<file path="src/rtl/axil_read_arbiter_if.sv">
// ---------------------------------------------------------------------------
// axil_read_arbiter_if
// AXI-lite read-channel bundle (AR + R) used on both sides of the read
// arbiter.
//   araddr  : read address            (master -> slave)
//   arvalid : address valid           (master -> slave)
//   arready : address accepted        (slave  -> master)
//   rdata   : read data               (slave  -> master)
//   rvalid  : read data valid         (slave  -> master)
//   rready  : read data accepted      (master -> slave)
// ---------------------------------------------------------------------------
interface axil_read_arbiter_if #(
  parameter int ADDR_WIDTH = 32,
  parameter int DATA_WIDTH = 32
) ();

  logic [ADDR_WIDTH-1:0] araddr;
  logic                  arvalid;
  logic                  arready;
  logic [DATA_WIDTH-1:0] rdata;
  logic                  rvalid;
  logic                  rready;

  modport master (
    output araddr, arvalid, rready,
    input  arready, rdata, rvalid
  );

  modport slave (
    input  araddr, arvalid, rready,
    output arready, rdata, rvalid
  );

endinterface

</file>
<file path="src/rtl/axil_read_arbiter.sv">
// ---------------------------------------------------------------------------
// axil_read_arbiter
// Shares the single AXI-lite read channel of main RAM between instruction
// fetch (port 0) and data load (port 1). One transaction is outstanding at a
// time: the winner's address is captured, replayed to RAM, and the RAM
// response is passed straight back to the granted port.
//   clk   : clock
//   rst   : asynchronous active-low reset
//   s0    : requester port 0 (fetch), slave side of the arbiter
//   s1    : requester port 1 (load), slave side of the arbiter
//   m     : master side towards the main RAM read slave
//   grant : index of the current or last granted port
//   busy  : a transaction is in flight (ADDR or DATA)
// ---------------------------------------------------------------------------
module axil_read_arbiter #(
  parameter int DATA_WIDTH = 32,
  parameter int ADDR_WIDTH = 32,
  parameter int FIXED_PRIO = 0
) (
  input  logic                clk,
  input  logic                rst,
  axil_read_arbiter_if.slave  s0,
  axil_read_arbiter_if.slave  s1,
  axil_read_arbiter_if.master m,
  output logic                grant,
  output logic                busy
);

  typedef enum logic [1:0] {
    IDLE = 2'd0,
    ADDR = 2'd1,
    DATA = 2'd2
  } state_t;

  state_t                state_r;
  state_t                state_s;
  logic [ADDR_WIDTH-1:0] addr_r;
  logic                  grant_r;
  logic                  last_grant_r;
  logic                  req_s;
  logic                  winner_s;
  logic                  ar_hs_s;
  logic                  sel_rready_s;
  logic                  r_hs_s;

  // Arbitration: pick the port that gets the AR slot while idle.
  always_comb begin
    req_s    = s0.arvalid | s1.arvalid;
    winner_s = 1'b0;
    if (s0.arvalid && s1.arvalid) begin
      if (FIXED_PRIO != 0) begin
        winner_s = 1'b0;
      end else begin
        winner_s = ~last_grant_r;
      end
    end else if (s1.arvalid) begin
      winner_s = 1'b1;
    end else begin
      winner_s = 1'b0;
    end
  end

  // Handshake qualifiers. rst gates the AR accept so nothing is acknowledged
  // while reset is held.
  always_comb begin
    ar_hs_s      = (state_r == IDLE) && req_s && rst;
    sel_rready_s = grant_r ? s1.rready : s0.rready;
    r_hs_s       = (state_r == DATA) && m.rvalid && sel_rready_s;
  end

  // Next-state logic.
  always_comb begin
    state_s = state_r;
    case (state_r)
      IDLE: begin
        if (ar_hs_s) begin
          state_s = ADDR;
        end else begin
          state_s = IDLE;
        end
      end
      ADDR: begin
        if (m.arready) begin
          state_s = DATA;
        end else begin
          state_s = ADDR;
        end
      end
      DATA: begin
        if (r_hs_s) begin
          state_s = IDLE;
        end else begin
          state_s = DATA;
        end
      end
      default: state_s = IDLE;
    endcase
  end

  // Channel outputs: AR accept in IDLE, RAM request in ADDR, R routing in DATA.
  always_comb begin
    s0.arready = 1'b0;
    s1.arready = 1'b0;
    s0.rvalid  = 1'b0;
    s1.rvalid  = 1'b0;
    s0.rdata   = {DATA_WIDTH{1'b0}};
    s1.rdata   = {DATA_WIDTH{1'b0}};
    m.arvalid  = 1'b0;
    m.rready   = 1'b0;
    m.araddr   = addr_r;
    case (state_r)
      IDLE: begin
        if (rst) begin
          s0.arready = req_s & ~winner_s;
          s1.arready = req_s & winner_s;
        end else begin
          s0.arready = 1'b0;
          s1.arready = 1'b0;
        end
      end
      ADDR: begin
        m.arvalid = 1'b1;
      end
      DATA: begin
        m.rready = sel_rready_s;
        if (grant_r) begin
          s1.rvalid = m.rvalid;
          s1.rdata  = m.rdata;
        end else begin
          s0.rvalid = m.rvalid;
          s0.rdata  = m.rdata;
        end
      end
      default: m.arvalid = 1'b0;
    endcase
  end

  // State register.
  always_ff @(posedge clk or negedge rst) begin
    if (!rst) begin
      state_r <= IDLE;
    end else begin
      state_r <= state_s;
    end
  end

  // Captured address and grant history; last_grant starts at 1 so port 0
  // wins the first contended round.
  always_ff @(posedge clk or negedge rst) begin
    if (!rst) begin
      addr_r       <= {ADDR_WIDTH{1'b0}};
      grant_r      <= 1'b0;
      last_grant_r <= 1'b1;
    end else begin
      if (ar_hs_s) begin
        addr_r  <= winner_s ? s1.araddr : s0.araddr;
        grant_r <= winner_s;
      end
      if (r_hs_s) begin
        last_grant_r <= grant_r;
      end
    end
  end

  assign grant = grant_r;
  assign busy  = (state_r != IDLE);

endmodule

</file>
<file path="src/flat_wrapper.sv">
// flat-port wrapper written by rule: the top's interface ports become plain ports
module axil_read_arbiter_flat 
#(
  parameter int DATA_WIDTH = 32,
  parameter int ADDR_WIDTH = 32,
  parameter int FIXED_PRIO = 0
)
  (clk, rst, grant, busy, s0_araddr, s0_arvalid, s0_rready, s0_arready, s0_rdata, s0_rvalid, s1_araddr, s1_arvalid, s1_rready, s1_arready, s1_rdata, s1_rvalid, m_araddr, m_arvalid, m_rready, m_arready, m_rdata, m_rvalid);
  axil_read_arbiter_if #(.ADDR_WIDTH(ADDR_WIDTH), .DATA_WIDTH(DATA_WIDTH)) s0_i ();
  axil_read_arbiter_if #(.ADDR_WIDTH(ADDR_WIDTH), .DATA_WIDTH(DATA_WIDTH)) s1_i ();
  axil_read_arbiter_if #(.ADDR_WIDTH(ADDR_WIDTH), .DATA_WIDTH(DATA_WIDTH)) m_i ();
  input  logic clk;
  input  logic rst;
  output logic grant;
  output logic busy;
  input wire logic [$bits(s0_i.araddr)-1:0] s0_araddr;
  input wire logic [$bits(s0_i.arvalid)-1:0] s0_arvalid;
  input wire logic [$bits(s0_i.rready)-1:0] s0_rready;
  output wire logic [$bits(s0_i.arready)-1:0] s0_arready;
  output wire logic [$bits(s0_i.rdata)-1:0] s0_rdata;
  output wire logic [$bits(s0_i.rvalid)-1:0] s0_rvalid;
  input wire logic [$bits(s1_i.araddr)-1:0] s1_araddr;
  input wire logic [$bits(s1_i.arvalid)-1:0] s1_arvalid;
  input wire logic [$bits(s1_i.rready)-1:0] s1_rready;
  output wire logic [$bits(s1_i.arready)-1:0] s1_arready;
  output wire logic [$bits(s1_i.rdata)-1:0] s1_rdata;
  output wire logic [$bits(s1_i.rvalid)-1:0] s1_rvalid;
  output wire logic [$bits(m_i.araddr)-1:0] m_araddr;
  output wire logic [$bits(m_i.arvalid)-1:0] m_arvalid;
  output wire logic [$bits(m_i.rready)-1:0] m_rready;
  input wire logic [$bits(m_i.arready)-1:0] m_arready;
  input wire logic [$bits(m_i.rdata)-1:0] m_rdata;
  input wire logic [$bits(m_i.rvalid)-1:0] m_rvalid;
  assign s0_i.araddr = s0_araddr;
  assign s0_i.arvalid = s0_arvalid;
  assign s0_i.rready = s0_rready;
  assign s0_arready = s0_i.arready;
  assign s0_rdata = s0_i.rdata;
  assign s0_rvalid = s0_i.rvalid;
  assign s1_i.araddr = s1_araddr;
  assign s1_i.arvalid = s1_arvalid;
  assign s1_i.rready = s1_rready;
  assign s1_arready = s1_i.arready;
  assign s1_rdata = s1_i.rdata;
  assign s1_rvalid = s1_i.rvalid;
  assign m_araddr = m_i.araddr;
  assign m_arvalid = m_i.arvalid;
  assign m_rready = m_i.rready;
  assign m_i.arready = m_arready;
  assign m_i.rdata = m_rdata;
  assign m_i.rvalid = m_rvalid;
  axil_read_arbiter #(.DATA_WIDTH(DATA_WIDTH), .ADDR_WIDTH(ADDR_WIDTH), .FIXED_PRIO(FIXED_PRIO)) u_core (.clk(clk), .rst(rst), .s0(s0_i), .s1(s1_i), .m(m_i), .grant(grant), .busy(busy));
endmodule
</file>
<file path="config.mk">
export PLATFORM = asap7
export DESIGN_NAME = axil_read_arbiter_flat
export DESIGN_NICKNAME = d
export VERILOG_FILES = /design/src/rtl/axil_read_arbiter_if.sv /design/src/rtl/axil_read_arbiter.sv /design/src/flat_wrapper.sv
export SDC_FILE = /design/constraint.sdc
export NUM_CORES = 1
export LEC_CHECK = 0
export ABC_AREA = 1
export BUFFER_PORTS_ARGS = -buffer_cell BUFx2_ASAP7_75t_R
export CAP_MARGIN = 20
export CELL_PAD_IN_SITES_DETAIL_PLACEMENT = 0
export CELL_PAD_IN_SITES_GLOBAL_PLACEMENT = 2
export CORE_UTILIZATION = 26
export CORNER = BC
export CTS_BUF_LIST = BUFx2_ASAP7_75t_R
export DETAILED_ROUTE_END_ITERATION = 12
export HOLD_SLACK_MARGIN = 12.0
export PLACE_DENSITY = 0.9
export SLEW_MARGIN = 25
export SYNTH_ARGS = -nofsm -noshare
export SYNTH_HDL_FRONTEND = slang
export SYNTH_SLANG_ARGS = --single-unit
</file>
<file path="constraint.sdc">
# times in ps, capacitances in fF
create_clock -name clk -period 225 [get_ports clk]
set_clock_uncertainty 10 [all_clocks]
set_input_delay 0 -clock clk [delete_from_list [all_inputs] [get_ports clk]]
set_output_delay 0 -clock clk [all_outputs]
set_load 2 [all_outputs]
</file>
==> impl_metrics.ini, run 1 <==
[outcome]
status = completed

[detailed_routing]
drt-pass1-iter-count = 4
num_vias = 5512
m2_length_um = 536
wl_m4_um = 233
drc_errors = 0
dr.max_layer_used = M5
via_per_inst = 5.26
drt-initial-drc-count = 38
final_antenna_net_count = 0
wl_m3_um = 769
wire_per_inst_um = 1.53
wirelength_um = 1600

[place]
dp_slack_ps = 33.9
numPortBuffers = 207
dp_hpwl_um = 1080
gp_congestion = 0.536
place_area_um2 = 64.6

[yosys]
synth_top_area_frac = 0.294
synth_warnings = 1
synth_cells = 421
synth.distinct_cells = 18
postSynthAreaPerCell_um2 = 0.110
synth-seq-cells = 36
yosys-top-cells-area = DFFASRHQNx1 (29%), OAI21x1 (18%), INVx1 (9.6%)
netlist_area_um2 = 46.5
seq_area_frac_synth = 0.294
synth_largest_area_cell = DFFASRHQNx1

[sta]
setup_viol = 0
slew_viol_final = 0
final-hold-violation-count = 0
fmax_mhz = 4620
setup_ws_ps = 8.32
hold_slack_ps = 11.1
grt_setup_unrepaired = false
finalCritPeriodShare = 0.963
tightest_slew_ps = 114
period_needed_ps = 217
slew_headroom = 0.642

[power_and_ir_drop]
p_int_uw = 1080
clkPwrFrac = 0.064
seqPwrFrac = 0.235
p_leak_uw = 0.0478
p_sw_frac = 0.451
vdd_drop_max_v = 0.00522
power_frac_comb = 0.700
netSwitchingPower_uw = 888
powerDensity_nw_per_um2 = 22700
finalPower_uw = 1970

[global_routing]
grt_max_degree = 37
gr-total-overflow = 0
grt.total_usage = 0.0722
grt_pass1_wl_um = 2210
grt_pass1_vias = 4832

[clocking]
numClockSinks = 36
clk_pin_slew_ps = 26
numCtsBuffers = 5
clk_latency_ps = 40
htreeDepth = 2
cts_tree = done
cts-root-buf = BUFx2
clock_path_buffers = 2

[setup_path]
critPathLaunchType = flop
r2r_slack_ps = 12
end_kind = primary output
worst-setup-path-type = flop to primary output
critPathMaxFanout = 33
crit_arrival_ps = 207
cp.required_ps = 215
worstRegToRegCells = 9

[die]
fp.coreArea_um2 = 176
dieHeight_um = 15.4
io_pins = 208
rows = 49
start_util = 0.263
design.die.area_um2 = 236
die-width_um = 15.4

[run]
drv_cap = 0

[min_path]
hp-class = input port to flop
hold_depth = 8

[layout]
final_common_cell = BUFx2
drive_gt1_frac = 0.592
area_growth_pct = 87.1
stdcell_area_um2 = 86.9
nNetsFinal = 1053
final_cell_mix = BUFx2 (502), INVx1 (102), OAI21x1 (70)
diodes = 0
==> area by class of cell <==
class                      instances  area (um^2)
multi-input combinational        252         25.5
tap                               98         2.86
timing repair buffer             515         38.2
tie                               36         1.57
fill                             859         89.5
sequential                        36         13.6
inverter                         103         4.53
clock buffer                       6        0.437
clock inverter                     2        0.146
==> critical path, stage by stage (launching register included) <==
cell         delay (ps)
DFFASRHQNx1          42
BUFx3                19
NAND2x1              20
NOR2x1               10
BUFx5                28
AND2x2               24
BUFx2                15
==> path summary, 6_finish.rpt <==
path	to	start
max	s1_rdata[16]	u_core.state_r[0]
min	u_core.last_grant_r	s0_rready
max reg2reg	u_core.m.araddr[10]	u_core.last_grant_r
min reg2reg	u_core.m.araddr[29]	u_core.m.araddr[29]
max in group asynchronous	u_core.m.araddr[1]	rst
min in group asynchronous	u_core.last_grant_r	rst
==> metrics by stage <==
step | TNS, ps | util | instances
floorplan | 0 | - | 456
global placement | 0 | 0.366 | 745
detailed placement | 0 | 0.366 | 745
CTS | -0.484 | 0.434 | 908
global route | 0 | 0.493 | 1048
finish | 0 | 0.493 | 1048
==> sequential cells by signal, indices dropped and copies added (netlist names) <==
| name | count |
|---|---|
| u_core.m.araddr | 32 |
| u_core.state_r | 2 |
| u_core.grant | 1 |
| u_core.last_grant_r | 1 |
==> metal layers <==
| layer | global-route usage | vias up |
|---|---|---|
| M1 | - | 2286 |
| M2 | 0.147 | 2831 |
| M3 | 0.147 | 326 |
| M4 | 0.0377 | 69 |
| M5 | 0.0198 | 0 |
| M6 | 0 | 0 |
| M7 | 0 | - |
==> cells in the mapped netlist <==
cell,count
AND3x1,32
NAND2x1,40
BUFx3,3
NOR2x1,39
TIEHIx1,1
DFFASRHQNx1,36
BUFx6f,1
INVx2,1
BUFx12f,3
INVx1,102
OAI21x1,70
AO21x2,1
AOI21x1,33
NAND3x2,1
AND2x2,33
NAND3x1,1
BUFx2,22
NOR2x2,2
==> logic make-up after synthesis <==
| family | Yosys count | share of synthesized area |
|---|---|---|
| buf+inv | 132 | 0.158 |
| simple gates | 148 | 0.287 |
| other cells | 1 | 0.000941 |
| flops | 36 | 0.294 |
| compound gates | 104 | 0.261 |
==> what timing repair did <==
action | CTS | global route
hold endpoints to repair | 71 | 70
cloned | 0 | 0
hold buffers | 152 | 137
setup buffers | 3 | 3
setup endpoints to repair | 57 | 67
resized for setup | 1 | 5
==> power by group through the flow <==
stage	clock network (uW)	registers, uW	logic [uW]
finish	127	464	1380
global route	136	470	1450
CTS	130	469	1290
detailed placement	0	480	1130
global placement	0	480	1130
floorplan	0	468	818
Power figures use the tool's default switching activity.
==> run 2, diff against run 1 <==
--- a/config.mk
+++ b/config.mk
@@ -10,9 +10,10 @@
 export CAP_MARGIN = 20
 export CELL_PAD_IN_SITES_DETAIL_PLACEMENT = 0
 export CELL_PAD_IN_SITES_GLOBAL_PLACEMENT = 2
+export CORE_ASPECT_RATIO = 0.5
 export CORE_UTILIZATION = 26
 export CORNER = BC
-export CTS_BUF_LIST = BUFx2_ASAP7_75t_R
+export CTS_BUF_LIST = BUFx8_ASAP7_75t_R BUFx16f_ASAP7_75t_R
 export DETAILED_ROUTE_END_ITERATION = 12
 export HOLD_SLACK_MARGIN = 12.0
 export PLACE_DENSITY = 0.9
==> run 2 against run 1 <==
Effect of this change: final cell count is 7.9% lower; flip-flop and latch count stayed put; non-clock buffer count is 53 lower; via count is 5.8% lower; largest cell class unchanged.
==> impl_metrics.ini, run 2 (synthesis gave the netlist of run 1 again) <==
[outcome]
status = completed

[die]
start_util = 0.269
io_pins = 208
fp.coreArea_um2 = 173
die-width_um = 20.9
dieHeight_um = 11.5
design.die.area_um2 = 239
rows = 34

[detailed_routing]
m2_length_um = 464
num_vias = 5192
drt-initial-drc-count = 74
drc_errors = 0
wl_m4_um = 118
wire_per_inst_um = 1.50
via_per_inst = 5.38
wl_m3_um = 712
wirelength_um = 1450
final_antenna_net_count = 0
drt-pass1-iter-count = 4

[power_and_ir_drop]
vdd_drop_max_v = 0.00670
powerDensity_nw_per_um2 = 25100
power_frac_comb = 0.675
p_sw_frac = 0.432
clkPwrFrac = 0.097
p_int_uw = 1180
seqPwrFrac = 0.228
p_leak_uw = 0.0457
netSwitchingPower_uw = 896

[clocking]
cts-root-buf = BUFx8
numClockSinks = 36
cts_tree = done
clk_pin_slew_ps = 12
numCtsBuffers = 5
clock_path_buffers = 2
htreeDepth = 2
clk_latency_ps = 36

[layout]
final_common_cell = BUFx2
nNetsFinal = 1000
stdcell_area_um2 = 82.6
final_cell_mix = BUFx2 (441), INVx1 (102), OAI21x1 (70)
largest_reg_flops = 32
diodes = 0
fin_cells = 965
area_growth_pct = 77.7
drive_gt1_frac = 0.566
utilization = 0.477

[place]
dp_hpwl_um = 1050
place_area_um2 = 63.8
numPortBuffers = 207
place_inst = 717
gp_congestion = 0.546

[global_routing]
grt_pass1_wl_um = 2240
grt.total_usage = 0.0710
grt_pass1_vias = 5009
grt_max_degree = 37
gr-total-overflow = 0

[setup_path]
critPathMaxFanout = 35
end_kind = primary output
cp.required_ps = 215
crit_arrival_ps = 210
critPathLaunchType = flop
worst-setup-path-type = flop to primary output

[sta]
period_needed_ps = 220
fmax_mhz = 4550
final-hold-violation-count = 0
tns_ps = 0
setup_viol = 0
slew_viol_final = 0
finalCritPeriodShare = 0.977
slew_headroom = 0.652
tightest_slew_ps = 111

[min_path]
hp-class = input port to async pin

[run]
drv_cap = 0
run 2: cell types whose count changed in the layout (fill, tap and decap cells not counted), sizes merged:
cell	before	now
BUF	521	467
INV	105	106
run 2: worst max-delay path: stages, from the launching register on:
cell,delay [ps]
DFFASRHQNx1,59
NAND3x2,19
BUFx4,44
NOR2x1,16
BUFx2,19
run 2: routing by layer:
metal | part of all wire | track usage | vias up
M7 | 0 | 0 | -
M6 | 0 | 0 | 0
M5 | 0.11 | 0.0421 | 0
M4 | 0.082 | 0.0191 | 167
M3 | 0.49 | 0.151 | 296
M2 | 0.32 | 0.134 | 2549
M1 | - | - | 2180
run 2: timing repair:
action / 4_1_cts / 5_1_grt
setup buffers: 0 / 6
hold buffers: 148 / 86
resized for setup: 1 / 4
pin swaps: 0 / 2
endpoints found under the hold margin: 72 / 71
setup endpoints to repair: 32 / 54
run 2: path summary, 6_finish.rpt:
check	slack, ps	end	cells past startpoint	startpoint
worst max-delay path	5	s1_arready	4	u_core.state_r[0]
worst min-delay path	11	u_core.m.araddr[2]	5	rst
min in group clk	11	u_core.grant	5	s0_arvalid
max in group asynchronous	141	u_core.m.araddr[11]	6	rst
worst min register to register	47	u_core.m.araddr[8]	4	u_core.m.araddr[8]
worst max register to register	18	u_core.m.araddr[18]	9	u_core.last_grant_r
run 2: area by class of cell:
type | count | area, um^2
clock buffer | 5 | 0.875
clock inverter | 3 | 0.219
fill | 951 | 90.4
inverter | 103 | 4.52
multi-input combinational | 252 | 25.5
sequential | 36 | 13.6
tap | 68 | 1.98
tie | 36 | 1.57
timing repair buffer | 462 | 34.3
run 2: power groups by stage:
stage               clock [uW]  sequential [uW]  combinational [uW]
finish                     202              472                1400
global route               211              479                1470
CTS                        204              474                1310
detailed placement           0              480                1130
global placement             0              479                1130
floorplan                    0              468                 818
run 2: through the flow:
step / hold WS, ps / setup WS, ps / power [uW]
2_1_floorplan: -35.8 / 51.5 / 1290
3_3_place_gp: 7.82 / 37.7 / 1610
3_5_place_dp: 8.21 / 36.9 / 1610
4_1_cts: -22.1 / 0.307 / 1990
5_1_grt: 12.9 / -1.76 / 2160
6_report: 10.5 / 5.11 / 2070
==> run 3, diff against run 2 <==
--- a/config.mk
+++ b/config.mk
@@ -11,6 +11,7 @@
 export CELL_PAD_IN_SITES_DETAIL_PLACEMENT = 0
 export CELL_PAD_IN_SITES_GLOBAL_PLACEMENT = 2
 export CORE_ASPECT_RATIO = 0.5
+export CORE_MARGIN = 2
 export CORE_UTILIZATION = 26
 export CORNER = BC
 export CTS_BUF_LIST = BUFx8_ASAP7_75t_R BUFx16f_ASAP7_75t_R
==> run 3 against run 2 <==
Effect of this change: worst setup slack improved by 2.6 ps; largest power group unchanged; first-iteration DRC count fell by 11%; clock-buffer cell count did not move; hold slack improved by 3.3 ps; register-to-register slack got worse by 5 ps; flip-flop and latch count did not move; total power fell by 0.88%; sequential share of layout area rose by 0.073 points; sequential power barely moved; wire length rose by 18%; global-route usage fell by 0.70 points.
==> impl_metrics.ini, run 3 (synthesis gave the netlist of run 1 again) <==
[clocking]
numClockSinks = 36
htreeDepth = 2
numCtsBuffers = 5
clk_pin_slew_ps = 11
cts-root-buf = BUFx8
cts_tree = done
clk_latency_ps = 35
clock_path_buffers = 2

[power_and_ir_drop]
clkPwrFrac = 0.091
power_frac_comb = 0.680
powerDensity_nw_per_um2 = 25000
p_int_uw = 1160
p_sw_frac = 0.435
netSwitchingPower_uw = 894
vdd_drop_max_v = 0.00688
p_leak_uw = 0.0456
seqPwrFrac = 0.229

[global_routing]
grt_pass1_vias = 4893
busiest_layer = M3
grt_pass1_wl_um = 2530
use_m2 = 0.109
use_m3 = 0.145
grt_use_m4 = 0.0247
grt.total_usage = 0.0639
grt_max_degree = 37
gr-total-overflow = 0

[setup_path]
critPathMaxFanout = 32
worst-setup-path-type = flop to primary output
crit_arrival_ps = 207
r2r_slack_ps = 14
cp.required_ps = 215
critPathLaunchType = flop
end_kind = primary output

[detailed_routing]
wire_per_inst_um = 1.78
drt-initial-drc-count = 66
final_antenna_net_count = 0
drt-pass1-iter-count = 3
num_vias = 5279
via_per_inst = 5.50
wirelength_um = 1700
drc_errors = 0

[place]
numPortBuffers = 207
dp_hpwl_um = 1270
gp_congestion = 0.547
dp_slack_ps = 38.3

[sta]
finalCritPeriodShare = 0.966
final-hold-violation-count = 0
slew_viol_final = 0
grt_setup_unrepaired = false
setup_ws_ps = 7.67
setup_viol = 0
tightest_slew_ps = 86.5
period_needed_ps = 217
tns_ps = 0
fmax_mhz = 4600
slew_headroom = 0.730

[die]
dieHeight_um = 13.5
start_util = 0.269
io_pins = 208
fp.coreArea_um2 = 173
die-width_um = 22.9
rows = 34
design.die.area_um2 = 308

[layout]
drive_gt1_frac = 0.564
largest_reg_flops = 32
fillers = 946
nNetsFinal = 996
final_cell_mix = BUFx2 (441), INVx1 (103), OAI21x1 (70)
area_growth_pct = 76.9
final_common_cell = BUFx2
diodes = 0

[outcome]
status = completed

[run]
drv_cap = 0

[min_path]
hp-class = input port to async pin
run 3: repair_timing:
item / 4_1_cts / 5_1_grt
endpoints found under the setup margin: 17 / 44
resized for setup: 1 / 3
setup buffers: 0 / 2
pin swaps: 0 / 1
endpoints found under the hold margin: 72 / 71
hold buffers: 150 / 84
run 3: critical path, stage by stage (launching register included):
cell	delay [ps]
DFFASRHQNx1	53
INVx1	18
NAND2x1	15
INVx2	14
BUFx6f	22
AND3x1	23
BUFx2	16
run 3: metrics by stage:
| step | area, um^2 | total power, uW | hold slack [ps] | utilization | cells |
|---|---|---|---|---|---|
| after CTS | 75.8 | 1990 | -22.3 | 0.438 | 874 |
| after global placement | 63.8 | 1620 | 7.58 | 0.369 | 717 |
| final | 82.2 | 2050 | 13.8 | 0.475 | 960 |
| after global routing | 82.2 | 2150 | 16.0 | 0.475 | 960 |
| after detailed placement | 63.8 | 1630 | 7.90 | 0.369 | 717 |
| after floorplan | 48.0 | 1290 | -35.8 | - | 456 |
run 3: worst paths after layout:
kind | start | end | depth (start not counted)
min | rst | u_core.m.araddr[21] | 5
min reg2reg | u_core.m.araddr[22] | u_core.m.araddr[22] | 4
max reg2reg | u_core.last_grant_r | u_core.m.araddr[20] | 9
min in group clk | s1_arvalid | u_core.grant | 4
max | u_core.state_r[1] | s0_rdata[3] | 6
max in group asynchronous | rst | u_core.grant | 6
run 3: per-layer routing:
metal / share of wire / up-vias / wire [um]
M1: - / 2171 / -
M2: 0.31 / 2620 / 527
M3: 0.52 / 320 / 882
M4: 0.077 / 168 / 131
M5: 0.096 / 0 / 163
M6: 0 / 0 / 0
M7: 0 / - / 0
run 3: cell type report:
| type | count | area, um^2 | area share |
|---|---|---|---|
| Clock inverter | 2 | 0.102 | 0.00124 |
| Inverter | 103 | 4.52 | 0.0550 |
| Tap cell | 68 | 1.98 | 0.0241 |
| Multi-Input combinational cell | 252 | 25.5 | 0.310 |
| Clock buffer | 5 | 0.875 | 0.0106 |
| Sequential cell | 36 | 13.6 | 0.166 |
| Tie cell | 36 | 1.57 | 0.0192 |
| Timing Repair Buffer | 458 | 34.0 | 0.413 |
run 3: power by group through the flow:
stage                     clock network (uW)  logic (uW)  registers, uW
after CTS                                193        1320            473
after detailed placement                   0        1150            479
final                                    187        1400            470
after global routing                     200        1470            477
after global placement                     0        1140            478
after floorplan                            0         818            468
